==> config.mk <==
export PLATFORM = ihp-sg13g2
export DESIGN_NAME = scan_test_ctrl
export DESIGN_NICKNAME = d
export VERILOG_FILES = /design/src/rtl/scan_test_ctrl.sv
export SDC_FILE = /design/constraint.sdc
export NUM_CORES = 1
export LEC_CHECK = 0
export ABC_AREA = 0
export BUFFER_PORTS_ARGS = -buffer_cell sg13g2_buf_2
export CORE_MARGIN = 24
export CORE_UTILIZATION = 37
export DETAILED_ROUTE_END_ITERATION = 7
export PLACE_DENSITY_LB_ADDON = 0.1
export SLEW_MARGIN = 25
export SYNTH_ARGS = -nofsm -noshare
export SYNTH_HDL_FRONTEND = slang
export SYNTH_SLANG_ARGS = --single-unit
==> constraint.sdc <==
create_clock -name CK -period 2.4 [get_ports CK]
set_input_delay 0.24 -clock CK [delete_from_list [all_inputs] [get_ports CK]]
set_output_delay 0.24 -clock CK [all_outputs]
set_load 0.05 [all_outputs]
==> src/rtl/scan_test_ctrl.sv <==
// Scan test sequencer for a single mux-D scan chain.
// Loads each stimulus vector MSB first, runs functional capture, and compares
// the shifted-out response of the previous vector against its expected value
// while the next vector is loaded. The final vector is unloaded with zeros.
//
// state   | meaning
// --------+---------------------------------------------------------------
// IDLE    | waiting for start, chain frozen
// FETCH   | pat_ready high, waiting for the next vector, chain frozen
// SHIFT   | CHAIN_LEN shift cycles: load new vector, unload previous one
// CAPTURE | CAP_CYCLES functional cycles with scan_en low
// UNLOAD  | CHAIN_LEN shift cycles of zeros to unload the final response
// DONE    | one-cycle done pulse, then back to IDLE
module scan_test_ctrl #(
    parameter int CHAIN_LEN  = 5,
    parameter int CAP_CYCLES = 1,
    parameter int CNT_W      = 16
) (
    input  logic                 CK,
    input  logic                 RST,
    input  logic                 start,
    input  logic                 pat_valid,
    output logic                 pat_ready,
    input  logic [CHAIN_LEN-1:0] pat_data,
    input  logic [CHAIN_LEN-1:0] exp_data,
    input  logic                 pat_last,
    output logic                 scan_en,
    output logic                 scan_in,
    output logic                 chain_ce,
    input  logic                 scan_out,
    output logic                 busy,
    output logic                 done,
    output logic                 fail,
    output logic [CNT_W-1:0]     pat_count,
    output logic [CNT_W-1:0]     fail_count
);

    // One down-counter serves both the shift phases and the capture phase.
    localparam int MAX_LEN = (CHAIN_LEN > CAP_CYCLES) ? CHAIN_LEN : CAP_CYCLES;
    localparam int CW      = $clog2(MAX_LEN);
    localparam logic [CW-1:0]    SHIFT_LOAD = CW'(CHAIN_LEN - 1);
    localparam logic [CW-1:0]    CAP_LOAD   = CW'(CAP_CYCLES - 1);
    localparam logic [CW-1:0]    CNT_ONE    = CW'(1);
    localparam logic [CNT_W-1:0] CNT_MAX    = '1;
    localparam logic [CNT_W-1:0] CTR_ONE    = CNT_W'(1);

    typedef enum logic [2:0] {
        S_IDLE,
        S_FETCH,
        S_SHIFT,
        S_CAPTURE,
        S_UNLOAD,
        S_DONE
    } state_t;

    state_t               state, state_nxt;
    logic [CW-1:0]        cnt, cnt_nxt;
    logic [CHAIN_LEN-1:0] stim_sr, stim_nxt;
    logic [CHAIN_LEN-1:0] exp_cur, exp_cur_nxt;
    logic [CHAIN_LEN-1:0] exp_prev, exp_prev_nxt;
    logic                 last, last_nxt;
    logic                 have_resp, have_resp_nxt;
    logic                 vfail, vfail_nxt;
    logic                 fail_nxt, busy_nxt, done_nxt;
    logic                 scan_en_nxt, scan_in_nxt, chain_ce_nxt;
    logic [CNT_W-1:0]     pat_count_nxt, fail_count_nxt;
    logic                 mismatch, vfail_any;

    // Ready is a pure decode of the state register, so it is glitch-free.
    assign pat_ready = (state == S_FETCH);

    // State, datapath and registered chain controls.
    always_ff @(posedge CK or posedge RST) begin
        if (RST) begin
            state      <= S_IDLE;
            cnt        <= '0;
            stim_sr    <= '0;
            exp_cur    <= '0;
            exp_prev   <= '0;
            last       <= 1'b0;
            have_resp  <= 1'b0;
            vfail      <= 1'b0;
            fail       <= 1'b0;
            busy       <= 1'b0;
            done       <= 1'b0;
            scan_en    <= 1'b0;
            scan_in    <= 1'b0;
            chain_ce   <= 1'b0;
            pat_count  <= '0;
            fail_count <= '0;
        end else begin
            state      <= state_nxt;
            cnt        <= cnt_nxt;
            stim_sr    <= stim_nxt;
            exp_cur    <= exp_cur_nxt;
            exp_prev   <= exp_prev_nxt;
            last       <= last_nxt;
            have_resp  <= have_resp_nxt;
            vfail      <= vfail_nxt;
            fail       <= fail_nxt;
            busy       <= busy_nxt;
            done       <= done_nxt;
            scan_en    <= scan_en_nxt;
            scan_in    <= scan_in_nxt;
            chain_ce   <= chain_ce_nxt;
            pat_count  <= pat_count_nxt;
            fail_count <= fail_count_nxt;
        end
    end

    // Next-state logic; chain controls are computed for the cycle being entered
    // so that they come straight out of flops.
    always_comb begin
        state_nxt      = state;
        cnt_nxt        = cnt;
        stim_nxt       = stim_sr;
        exp_cur_nxt    = exp_cur;
        exp_prev_nxt   = exp_prev;
        last_nxt       = last;
        have_resp_nxt  = have_resp;
        vfail_nxt      = vfail;
        fail_nxt       = fail;
        busy_nxt       = busy;
        done_nxt       = 1'b0;
        scan_en_nxt    = scan_en;
        scan_in_nxt    = scan_in;
        chain_ce_nxt   = chain_ce;
        pat_count_nxt  = pat_count;
        fail_count_nxt = fail_count;
        mismatch       = 1'b0;
        vfail_any      = 1'b0;

        case (state)
            S_IDLE: begin
                scan_en_nxt  = 1'b0;
                scan_in_nxt  = 1'b0;
                chain_ce_nxt = 1'b0;
                if (start) begin
                    state_nxt      = S_FETCH;
                    fail_nxt       = 1'b0;
                    pat_count_nxt  = '0;
                    fail_count_nxt = '0;
                    have_resp_nxt  = 1'b0;
                    vfail_nxt      = 1'b0;
                    busy_nxt       = 1'b1;
                end
            end

            S_FETCH: begin
                if (pat_valid) begin
                    stim_nxt     = pat_data;
                    exp_prev_nxt = exp_cur;
                    exp_cur_nxt  = exp_data;
                    last_nxt     = pat_last;
                    cnt_nxt      = SHIFT_LOAD;
                    state_nxt    = S_SHIFT;
                    scan_en_nxt  = 1'b1;
                    chain_ce_nxt = 1'b1;
                    scan_in_nxt  = pat_data[CHAIN_LEN-1];
                end
            end

            S_SHIFT: begin
                // Stimulus and expected response both walk MSB first.
                mismatch     = have_resp && (scan_out != exp_prev[CHAIN_LEN-1]);
                vfail_any    = vfail | mismatch;
                stim_nxt     = stim_sr << 1;
                exp_prev_nxt = exp_prev << 1;
                if (cnt == '0) begin
                    if (vfail_any) begin
                        fail_nxt = 1'b1;
                        if (fail_count != CNT_MAX)
                            fail_count_nxt = fail_count + CTR_ONE;
                    end
                    vfail_nxt   = 1'b0;
                    cnt_nxt     = CAP_LOAD;
                    state_nxt   = S_CAPTURE;
                    scan_en_nxt = 1'b0;
                    scan_in_nxt = 1'b0;
                end else begin
                    vfail_nxt   = vfail_any;
                    cnt_nxt     = cnt - CNT_ONE;
                    scan_in_nxt = stim_sr[CHAIN_LEN-2];
                end
            end

            S_CAPTURE: begin
                if (cnt == '0) begin
                    pat_count_nxt = pat_count + CTR_ONE;
                    have_resp_nxt = 1'b1;
                    if (last) begin
                        state_nxt    = S_UNLOAD;
                        cnt_nxt      = SHIFT_LOAD;
                        scan_en_nxt  = 1'b1;
                        chain_ce_nxt = 1'b1;
                        scan_in_nxt  = 1'b0;
                    end else begin
                        state_nxt    = S_FETCH;
                        scan_en_nxt  = 1'b0;
                        chain_ce_nxt = 1'b0;
                    end
                end else begin
                    cnt_nxt = cnt - CNT_ONE;
                end
            end

            S_UNLOAD: begin
                mismatch    = (scan_out != exp_cur[CHAIN_LEN-1]);
                vfail_any   = vfail | mismatch;
                exp_cur_nxt = exp_cur << 1;
                scan_in_nxt = 1'b0;
                if (cnt == '0) begin
                    if (vfail_any) begin
                        fail_nxt = 1'b1;
                        if (fail_count != CNT_MAX)
                            fail_count_nxt = fail_count + CTR_ONE;
                    end
                    vfail_nxt    = 1'b0;
                    state_nxt    = S_DONE;
                    done_nxt     = 1'b1;
                    scan_en_nxt  = 1'b0;
                    chain_ce_nxt = 1'b0;
                end else begin
                    vfail_nxt = vfail_any;
                    cnt_nxt   = cnt - CNT_ONE;
                end
            end

            S_DONE: begin
                state_nxt = S_IDLE;
                busy_nxt  = 1'b0;
            end

            default: begin
                state_nxt = S_IDLE;
            end
        endcase
    end

endmodule

# [Word-level counts from Yosys, hierarchy flattened]
# Index checks and enable logic that the tools add are counted.
[totals] reg_bits=61 latchBits=0 mem_bits_rw=0 romBits=0 inputBits=16 out_inout_bits=39 word_cells=120 n_memories=0
[op_classes] addsub=3 multipliers=0 div_mod_pow=0 magnitude_cmp=0 n_eq_ne=19 shift=0 muxes=54 bitwise_logic=2 reduce_logical=26
[ops] cell="2-to-1 mux 16 bit" n=7
[ops] cell="one-hot mux 16 bit (3 select lines)" n=1
[ops] cell="2-to-1 mux 3 bit" n=11
[ops] cell="adder 16 x 1 -> 16 bit (second input constant)" n=2
[ops] cell="one-hot mux 16 bit (2 select lines)" n=1
[ops] cell="one-hot mux 5 bit (2 select lines)" n=2
[ops] cell="2-to-1 mux 1 bit" n=19
[ops] cell="inequality test 2 bit (second input constant)" n=9
[ops] cell="inequality test 16 bit (second input constant)" n=1
[ops] cell="AND reduction 4 bit" n=4
[ops] cell="nonzero test 4 bit" n=4
[ops] cell="one-hot mux 3 bit (5 select lines)" n=1
[ops] cell="one-hot mux 1 bit (4 select lines)" n=3
[ops] cell="one-hot mux 3 bit (4 select lines)" n=1
[ops] cell="2-to-1 mux 5 bit" n=2
[ops] cell="AND reduction 2 bit" n=5
[ops] cell="one-hot mux 4 bit (2 select lines)" n=1
[ops] cell="nonzero test 2 bit" n=4
[ops] cell="equality test 3 x 2 -> 1 bit (second input constant)" n=2
[ops] cell="equality test 3 bit (second input constant)" n=2
[ops] cell="zero test 3 bit" n=2
[ops] cell="one-hot mux 1 bit (3 select lines)" n=2
[ops] cell="AND reduction 6 bit" n=1
[ops] cell="AND reduction 5 bit" n=1
[ops] cell="other kinds (12)" n=16

# [Logic depth before layout (Yosys ltp)]
# Gate-level depths: netlist (run 1).
[logic_depth] ltp_word=6 ltp_mapped=8 ltp_nobuf=5

# [Least setup slack after synthesis (run 1)]
# OpenSTA, ideal clock, no wires.
[synth_timing] path_kind="flip-flop to flip-flop" startpoint="register fail_count[1]" endpoint="register fail_count[15]" setup_time_ps=126 arrival_ps=1215 required_time_ps=2274 path_slack_ps=1059 stages_incl_launch_ff=6 n_path_buf=0 period_less_slack_ps=1341 cell_sequence="dfrbpq_1 nand4_1 or4_1 nor2_1 nand4_1 a21oi_1"
[synth_between] elab_chain_len=5 elab_cells_between_ends=8 classes_between="add/sub: 1; eq/ne: 1; mux: 6"
[synth_rtl] item="start: declaration" line_no="35" text="output logic [CNT_W-1:0] fail_count"
[synth_rtl] item="start signal: assignment" line_no="107" text="fail_count <= fail_count_nxt;"
[synth_rtl] item="adder 16 x 1 -> 16 bit / inequality test 16 bit (equally long branches)"
[synth_rtl] item="2-to-1 mux 16 bit (*)" line_no="172, 215"
[synth_rtl] item="2-to-1 mux 16 bit, on equally long branches" line_no="213, 170"
[synth_rtl] item="2-to-1 mux 16 bit, on equally long branches" line_no="212, 169"
[synth_rtl] item="one-hot mux 16 bit (3 select lines) (*)" line_no="133" text="case (state)"
# Mark *: on every way between the ends. The rest lies on a longest branch, timed or not. The select of a mux whose other input is x is not followed.
# A chain may end at the register's enable or synchronous reset.

# [Final worst setup path (run 1)]
[layout_timing] startpoint="register state[1]" endpoint="register fail_count[6]"
[layout_between] elab_chain_len=3 elab_cells_between_ends=11 classes_between="eq/ne: 7; mux: 1; reduce/logical: 3"
[layout_rtl] item="start: declaration" line_no="56" text="state_t state, state_nxt;"
[layout_rtl] item="start signal: assignment" line_no="92" text="state <= state_nxt;"
[layout_rtl] item="equality test 3 bit, or another cell as far along" line_no="133"
[layout_rtl] item="inequality test 2 bit (no source line) / nonzero test 3 bit (equally long branches)"
[layout_rtl] item="AND reduction 6 bit (no source line)"
# Parallel ways exist; a longest one is shown, timed or not.

==> impl_results.md, run 1 <==
- Synthesized net count: slightly above 400
- CP arrival: 1.97 ns
- Hold Fails Final Rpt: 0
- Clk Latency, worst-skew pair: 0.33 ns
- Num rows: 33
- Largest net degree at the start of global routing: 17
- Post-CTS setup buffers: 0
- Top Ports: 55
- Slew headroom: 84.3%
- Routed WL per cell: 25.7 µm
- Required @ worst endpoint: approximately 2.6 ns
- Post-Route Setup TNS: 0 ns
- Crit path setup slack, layout: 0.637 ns
- Mapped Cells: 388
- Yosys warnings: 1
- PwrDens: 551 nW/µm²
- Reg clk slew, reported paths: roughly 0.030 ns
- Nets@finish: 489
- Hold_ws: 0.0765 ns
- Post_cts resized: 0
- Final Cycle Share: 73.5%
- N_taps: 0
- Max-fanout violation count: 1
- Hold_buf cts: 0
- Remaining global-route overflow: 0
- DRC errors left: 0
- Final HPWL DP: 9410 µm
- Number of port buffers: 54
- Slowest-stage cell, CP: a221oi_1
- Synth Register Bits: 61
- Total power draw: 3.90 mW
- VDD IR max: between 5000 and 6000 µV
- Worst slew pin tran: 0.394 ns
- Synth Area per Inst: 15.9 µm²
- Vias/cell: about 6.3
- Die area: 31300 µm²
- CTS tree: built
- Metal3 routed WL: 5410 µm
- CTS sink cnt: 61
- Highest Clock Rate: 567 MHz
- Final setup viols: 0
- Crit end category: flop
- Die height: 177 µm
- CP Cell Sequence: buf_1 -> nor2_1 -> and2_1 -> a221oi_1 -> buf_1 -> buf_1 -> nand4_1 -> a22oi_1
- Drt initial violations: 142
- Post-layout min period: 1.76 ns
- Leading register cell type out of synthesis: dfrbpq_1
- Max-Cap Viols: 0
- Sequential area share after synthesis: 48.6%
- Number of fill cells: 1004
- ANT nets after route: 0
- Dpl cell area: about 6700 µm²
- Worst slack, placed: 0.651 ns
- Slew Viols, Final: 0
- Crit path max fanout: 8
- Synthesized area: 6150 µm²
- Slowest stage delay, CP: 0.35 ns
- DR vias: 2963
- Share of layout cells above drive strength 1: between 10% and 20%
- Initial core utilization: between 30% and 40%
- Number of diodes: 0
- Min-delay worst type: in -> reg
- Startpoint Class: flop
- Global-route wire length before repair: 19300 µm
- Drt pass-1 iters: 4
- Vias in the first global route: 3017
- Initial antenna violation count: 0
- Die extent in x: 177 µm
- CP Class: reg -> reg
- Most frequent cells in the layout: dfrbpq_1 (61), buf_2 (54), o21ai_1 (43)
- Clk buf depth: 2
- Failing checks: fanout limit
- Final instance area: 7080 µm²
- Gp weighted congestion: 0.513
- Layout area overhead: 15.2%
- Commonest non-fill, non-tap cell in the layout: dfrbpq_1
- WL Metal2: 6540 µm
- Metal4 routed WL: 252 µm
- Status: finished, violations left
- Unrepaired setup endpoints after global routing: false
- Setup Skew: about 0.0037 ns
- CTS Root Cell: buf_4
- CTS HTree Levels: 4
- Routed Wire Length: approximately 12000 µm
- Core ar.: 16000 µm²
- Total CTS buffers: 17
- LEAKAGE: 588 nW
- Synth cell types: 33
- Total Routing Usage GR: between 5 and 6%
- Crit-path most repeated cell: buf_1
[power breakdown]
| part | total, mW | switching, mW | internal, mW |
|---|---|---|---|
| Clock | 0.792 | 0.287 | 0.505 |
| Combinational | 1.21 | 0.775 | 0.431 |
| Sequential | 1.91 | 0.149 | 1.76 |
[path summary, 6_finish.rpt]
check | cells past startpoint | slack (ns) | startpoint | end
max | 8 | 0.64 | state[1]$_DFFE_PP0P_ | fail_count[6]$_DFFE_PP0P_
min | 3 | 0.08 | pat_last | last$_DFFE_PP0P_
max reg2reg | 8 | 0.64 | state[1]$_DFFE_PP0P_ | fail_count[6]$_DFFE_PP0P_
min reg2reg | 2 | 0.28 | exp_prev[0]$_DFFE_PP0P_ | exp_prev[1]$_DFFE_PP0P_
max in group asynchronous | 4 | 1.66 | RST | exp_prev[1]$_DFFE_PP0P_
min in group asynchronous | 3 | 0.41 | RST | pat_count[1]$_DFFE_PP0P_
[Yosys cell counts, drive strengths merged, types with 6 or more instances]
cell / count / area share (%)
and3: 10 / 2.1
nand4: 23 / 4.1
mux2: 14 / 4.1
a21oi: 17 / 2.6
a22oi: 8 / 1.4
nand2: 32 / 3.8
o21ai: 43 / 6.3
nor3: 12 / 2.1
inv: 32 / 2.8
nand2b: 11 / 1.7
dfrbpq: 61 / 49
and2: 13 / 1.9
a21o: 7 / 1.4
buf: 22 / 3.5
a221oi: 6 / 1.4
nand3: 26 / 3.8
nor2: 31 / 3.7
[critical path, delay by kind of cell, from the launching register on]
| kind | cells | cell delay, ns |
|---|---|---|
| AND/OR/NAND/NOR | 3 | 0.36 |
| flip-flops | 1 | 0.26 |
| buffers and inverters | 3 | 0.57 |
| AO/OA/AOI/OAI | 2 | 0.45 |
[metrics by stage]
step                std cells  utilization (%)
floorplan                 388                -
global placement          454             41.6
detailed placement        454             41.6
CTS                       474             44.1
global route              474             44.1
finish                    474             44.1
[registers in the layout, indices dropped and copies added, names as in the netlist, 3 cells and up]
| name | count |
|---|---|
| cnt | 3 |
| exp_cur | 5 |
| exp_prev | 5 |
| fail_count | 16 |
| pat_count | 16 |
| state | 3 |
| stim_sr | 4 |
[per-layer routing]
layer	part of all wire, %	GRT usage [%]
Metal2	54	13.7
Metal3	44	8.56
Metal4	2.1	0
Metal5	0	0
[cell type report]
class | instances | area [µm²] | area share (%)
inverters | 32 | 174 | 2.46
multi-input cells | 273 | 2780 | 39.2
clock buffers | 17 | 392 | 5.53
repair buffers | 88 | 737 | 10.4
clock inverters | 3 | 16.3 | 0.231
flip-flops and latches | 61 | 2990 | 42.2
[cell families after synthesis]
kind of cell              count (synthesis)  synth area share (%)
muxes                                    14                  4.13
and+or+nand+nor                         174                  26.8
buffers and inverters                    54                  6.28
AOI/OAI and AO/OA                        81                  13.2
DFF                                      61                  48.6
xor gates and xnor gates                  4                 0.944
(Power assumes the default switching activity.)
==> run 2: changes to the inputs <==
==> constraint.sdc (replaced) <==
create_clock -name CK -period 1.6 [get_ports CK]
set_input_delay 0.16 -clock CK [delete_from_list [all_inputs] [get_ports CK]]
set_output_delay 0.16 -clock CK [all_outputs]
set_load 0.05 [all_outputs]
==> run 2 against run 1 <==
The run still ends with fanout limit unresolved. Global-route usage rose by 0.051 points. Clock skew barely moved. Final cell count rose by 3.0%. Combinational power rose by 55%. Clock power rose by 52%. Via count rose by 1.6%.
==> impl_results.md, run 2 (synthesized netlist as in run 1, its figures left out) <==
- Status: finished, violations left
- Failing checks: fanout limit
- Die height: 177 µm (unchanged)
- CP delay by family, top: simple AND/OR/NAND/NOR gates
- CTS tree: built
- Placed cells: 464 (+2.2%)
- CP Cell Sequence: buf_1 -> nor2_1 -> and2_1 -> buf_2
- Vias/cell: 6.17 (-1.4%)
- Crit path max fanout: 8 (unchanged)
- Final Cycle Share: 86.5%
- Nets@finish: 503 (+2.9%)
- Number of port buffers: 54 (unchanged)
- Slew headroom: 86.0% (+1.7 points)
- Total Routing Usage GR: 5.48% (+0.051 points)
- Largest net degree at the start of global routing: 17 (unchanged)
- Hold_sp: pat_data[0]
- Share of layout cells above drive strength 1: 18.4% (+1.6 points)
- Post-Route Setup TNS: 0 ns (unchanged)
- Initial antenna violation count: 0 (unchanged)
- Drt pass-1 iters: 4 (unchanged)
- VDD IR max: 5490 µV (-1.1%)
- CTS sink cnt: 61 (unchanged)
- Gp weighted congestion: 0.504 (-1.9%)
- Highest Clock Rate: 723 MHz
- Layout Cells excl Fill: 488 (+3.0%)
- Initial core utilization: 38.3% (unchanged)
- DR vias: 3009 (+1.6%)
- Hold Fails Final Rpt: 0 (unchanged)
- Seq. cell area: 2990 µm² (unchanged)
- Core ar.: 16000 µm² (unchanged)
- Final HPWL DP: 9460 µm (+0.55%)
- Vias in the first global route: 3155 (+4.6%)
- Slowest stage delay, CP: 0.24 ns (-0.11 ns)
- Slowest-stage cell, CP: dfrbpq_1
- Worst r2r src: state[2]$_DFFE_PP0P_
- CP Class: reg -> out
- Routed WL per cell: 25.0 µm (-2.7%)
- Final setup viols: 0 (unchanged)
- CTS HTree Levels: 4 (unchanged)
- CP arrival: 1.22 ns (-0.75 ns)
- Setup Skew: 0.00362 ns (-0.000113 ns)
- Max-fanout violation count: 1 (unchanged)
- LEAKAGE: 583 nW (-0.78%)
- Unrepaired setup endpoints after global routing: false
- Startpoint Class: flop
- PwrDens: 818 nW/µm² (+48%)
- Global-route wire length before repair: 19600 µm (+1.9%)
- Total CTS buffers: 17 (unchanged)
- Crit end category: output pin
- Max-Cap Viols: 0 (unchanged)
- Commonest non-fill, non-tap cell in the layout: buf_2
- Routed Wire Length: 12200 µm (+0.12%)
- DRC errors left: 0 (unchanged)
- Layout Utilization: 45.2% (+1.1 points)
- CTS Root Cell: buf_4
- Most frequent cells in the layout: buf_2 (62), dfrbpq_1 (61), o21ai_1 (43)
- Die area: 31300 µm² (unchanged)
- Post-layout min period: 1.38 ns
- Slew Viols, Final: 0 (unchanged)
- Critical path origin: state[1]$_DFFE_PP0P_
- Clk Latency, worst-skew pair: 0.33 ns (about the same)
- Drt initial violations: 174 (+23%)
- Num rows: 33 (unchanged)
- ANT nets after route: 0 (unchanged)
- Number of diodes: 0 (unchanged)
- Layout area overhead: 18.0%
- Reg clk slew, reported paths: 0.03 ns (about the same)
- Worst path bufs/invs: 2 (-1)
- Remaining global-route overflow: 0 (unchanged)
- Required @ worst endpoint: 1.44 ns (-1.16 ns)
- Multi-input gate area in the final layout: 2780 µm² (unchanged)
- Top Ports: 55 (unchanged)
- Number of fill cells: 992 (-1.2%)
- Worst slew pin tran: 0.352 ns (-0.0417 ns)
- N_taps: 0 (unchanged)
- Die extent in x: 177 µm (unchanged)
- Biggest registers after layout: fail_count x16, pat_count x16
- Min-delay worst type: in -> reg
- Clk buf depth: 2 (unchanged)
- Post_cts resized: 0 (unchanged)
-- run 2: cell count changes in the layout (fill, tap and decap cells not counted), sizes merged --
cell / previous run / this run
buf: 105 / 115
dlygate4sd3: 0 / 4
-- run 2: repair_timing --
item / in CTS / in global routing
setup buffers: 0 / 0
hold endpoints to repair: 2 / 2
hold buffers: 2 / 2
-- run 2: path summary, 6_finish.rpt --
check / to / slack, ns / depth (start not counted)
worst max-delay path: pat_ready / 0.22 / 4
worst min-delay path: stim_sr[0]$_DFFE_PP0P_ / 0.03 / 3
worst max register to register: fail_count[15]$_DFFE_PP0P_ / 0.23 / 7
worst min register to register: exp_prev[1]$_DFFE_PP0P_ / 0.28 / 2
max in group asynchronous: exp_prev[3]$_DFFE_PP0P_ / 0.99 / 4
min in group asynchronous: pat_count[10]$_DFFE_PP0P_ / 0.18 / 2
-- run 2: per-layer routing --
layer   up-vias  routed length (µm)  GRT usage, %
Metal1     1615                   -             -
Metal2     1385                6690          13.4
Metal3        9                5490          8.97
Metal4        0                  30             0
Metal5        -                   0             0
-- run 2: power by group --
group          switching, mW  total, mW  internal (mW)
combinational           1.17       1.87          0.700
sequential             0.231       2.87           2.63
clock                  0.445       1.20          0.757
total                   1.85       5.94           4.09
-- run 2: cell type report --
type	count	area share, %
flip-flops and latches	61	41.2
inverters	32	2.40
clock inverters	3	0.225
repair buffers	102	12.6
clock buffers	17	5.40
multi-input cells	273	38.2
-- run 2: worst min-delay path, delay by kind of cell --
| family | cells | cell delay [ns] |
|---|---|---|
| AOI/OAI and AO/OA | 1 | 0.07 |
| buffers and inverters | 2 | 0.09 |
-- run 2: through the flow --
stage	worst slack [ns]	instance area, µm²	total power, mW	hold WS, ns
finish	0.216	7260	5.94	0.0304
detailed placement	0.251	6790	4.76	0.273
global route	0.0855	7260	6.29	0.00188
global placement	0.209	6790	4.75	0.268
floorplan	0.162	6150	4.23	0.256
CTS	0.204	7230	5.98	0.00233
==> run 3: changes to the inputs <==
--- a/config.mk
+++ b/config.mk
@@ -8,7 +8,7 @@
 export ABC_AREA = 0
 export BUFFER_PORTS_ARGS = -buffer_cell sg13g2_buf_2
 export CORE_MARGIN = 24
-export CORE_UTILIZATION = 37
+export CORE_UTILIZATION = 30
 export DETAILED_ROUTE_END_ITERATION = 7
 export PLACE_DENSITY_LB_ADDON = 0.1
 export SLEW_MARGIN = 25
==> run 3 against run 2 <==
The run still ends with fanout limit unresolved. First-iteration DRC count shrank 8.0%. Utilization shrank 7.2 points. Routed wire length grew 7.8%. Count of clock-buffer cells in the layout is the same. Setup slack lost 0.0026 ns. Critical path type unchanged. Critical endpoint unchanged. Largest power group unchanged.
==> impl_results.md, run 3 (synthesized netlist as in run 1, its figures left out) <==
- Min-delay worst type: in -> reg
- Gp weighted congestion: 0.486 (-3.5%)
- Final setup viols: 0 (unchanged)
- Initial antenna violation count: 0 (unchanged)
- Highest Clock Rate: 721 MHz (-0.19%)
- N_taps: 0 (unchanged)
- Slew Viols, Final: 0 (unchanged)
- Crit end category: output pin
- Slew headroom: 87.1% (+1.1 points)
- DRC errors left: 0 (unchanged)
- Status: finished, violations left
- CP Class: reg -> out
- Layout Utilization: 38.0% (-7.2 points)
- ANT nets after route: 0 (unchanged)
- VDD IR max: 12700 µV (+130%)
- Top layer in use: Metal4
- Failing checks: fanout limit
- Die extent in x: 191 µm (+8.1%)
- Final instance area: 7610 µm² (+4.8%)
- Post-layout min period: 1.39 ns (+0.00259 ns)
- Vias in the first global route: 3222 (+2.1%)
- Commonest non-fill, non-tap cell in the layout: dfrbpq_1
- Vias/cell: 6.09 (-1.2%)
- Worst path bufs/invs: 2 (unchanged)
- Final Cycle Share: 86.6% (+0.16 points)
- Number of diodes: 0 (unchanged)
- Reg clk slew, reported paths: 0.03 ns (about the same)
- Setup Skew: 0.00357 ns (-0.0000515 ns)
- Worst slew pin tran: 0.325 ns (-0.0276 ns)
- Number of fill cells: 1298 (+31%)
- Drt initial violations: 160 (-8.0%)
- Die height: 191 µm (+8.1%)
- CTS sink cnt: 61 (unchanged)
- Drt pass-1 iters: 5 (+1)
- Final HPWL DP: 10200 µm (+8.1%)
- WL Metal2: 7130 µm (+6.5%)
- Layout area overhead: 23.7%
- CP delay by family, top: simple AND/OR/NAND/NOR gates
- Post-CTS setup buffers: 0 (unchanged)
- Total Routing Usage GR: 5.06% (-0.42 points)
- Initial core utilization: 30.7% (-7.6 points)
- Max-fanout violation count: 1 (unchanged)
- Top Ports: 55 (unchanged)
- CTS Root Cell: buf_8
- Dpl cell area: 6850 µm² (+0.88%)
- Max-Cap Viols: 0 (unchanged)
- Routed Wire Length: 13200 µm (+7.8%)
- Clk buf depth: 2 (unchanged)
- PwrDens: 898 nW/µm² (+9.7%)
- Global-route wire length before repair: 20900 µm (+6.5%)
- Metal4 routed WL: 102 µm (+240%)
- Crit path setup slack, layout: 0.214 ns (-0.00260 ns)
- CP Cell Sequence: buf_1 -> nor2_1 -> and2_1 -> buf_2
- Routed WL per cell: 26.8 µm (+6.9%)
- Nets@finish: 507 (+0.80%)
- CTS tree: built
- Slowest stage delay, CP: 0.23 ns (about the same)
- Core ar.: 20000 µm² (+25%)
- Hold Fails Final Rpt: 0 (unchanged)
- Clk Latency, worst-skew pair: 0.29 ns (-0.04 ns)
- DR vias: 2996 (-0.43%)
- LEAKAGE: 815 nW (+40%)
- Num rows: 37 (+12%)
- Crit path max fanout: 8 (unchanged)
- Total CTS buffers: 17 (unchanged)
- Number of port buffers: 54 (unchanged)
- Slowest-stage cell, CP: dfrbpq_1
- Most frequent cells in the layout: dfrbpq_1 (61), buf_2 (58), buf_1 (46)
- CP arrival: 1.23 ns (about the same)
- Post-Route Setup TNS: 0 ns (unchanged)
- Largest net degree at the start of global routing: 17 (unchanged)
- Metal3 routed WL: 5940 µm (+8.1%)
- CTS HTree Levels: 4 (unchanged)
- Hold_buf cts: 0 (-2)
- Remaining global-route overflow: 0 (unchanged)
- Startpoint Class: flop
- Unrepaired setup endpoints after global routing: false
- Layout Cells excl Fill: 492 (+0.82%)
- Biggest registers after layout: fail_count x16, pat_count x16
- Share of layout cells above drive strength 1: 17.5% (-0.96 points)
- Die area: 36600 µm² (+17%)
- Required @ worst endpoint: 1.44 ns (about the same)
- Worst slack, placed: 0.214 ns (-0.0372 ns)
- Post_cts resized: 0 (unchanged)
- Placed cells: 472 (+1.7%)
run 3: where the power goes:
part | switching, mW | internal, mW
sequential | 0.214 | 2.64
combinational | 1.19 | 0.714
clock | 0.577 | 1.50
run 3: per-layer routing:
layer   track usage [%]  vias up
Metal1                -     1626
Metal2             12.1     1347
Metal3             8.47       23
Metal4                0        0
Metal5                0        -
run 3: tightest hold or removal path, delay by kind of cell:
family	cells	cell delay [ns]
buffers and inverters	1	0.06
AO/OA/AOI/OAI	1	0.04
AND/OR/NAND/NOR	1	0.03
run 3: path summary, 6_finish.rpt:
path	from	end	slack (ns)	cells past startpoint
setup / recovery	state[1]$_DFFE_PP0P_	pat_ready	0.21	4
hold / removal	exp_data[0]	exp_cur[0]$_DFFE_PP0P_	0.03	3
setup reg to reg	state[1]$_DFFE_PP0P_	exp_cur[2]$_DFFE_PP0P_	0.23	6
hold reg to reg	exp_prev[1]$_DFFE_PP0P_	exp_prev[2]$_DFFE_PP0P_	0.28	2
max in group asynchronous	RST	exp_prev[3]$_DFFE_PP0P_	0.89	4
min in group asynchronous	RST	pat_count[7]$_DFFE_PP0P_	0.21	3
run 3: through the flow:
step | hold WS (ns) | power (mW)
3_3_place_gp | 0.274 | 4.81
2_1_floorplan | 0.256 | 4.23
6_report | 0.0301 | 6.83
5_1_grt | 0.0194 | 7.20
3_5_place_dp | 0.274 | 4.81
4_1_cts | 0.0113 | 6.91
run 3: area by class of cell:
type                    count  area [µm²]  share of cell area, %
multi-input cells         273        2780                   36.5
repair buffers            106         907                   11.9
clock buffers              17         749                   9.85
clock inverters             3        16.3                  0.215
inverters                  32         174                   2.29
flip-flops and latches     61        2990                   39.3
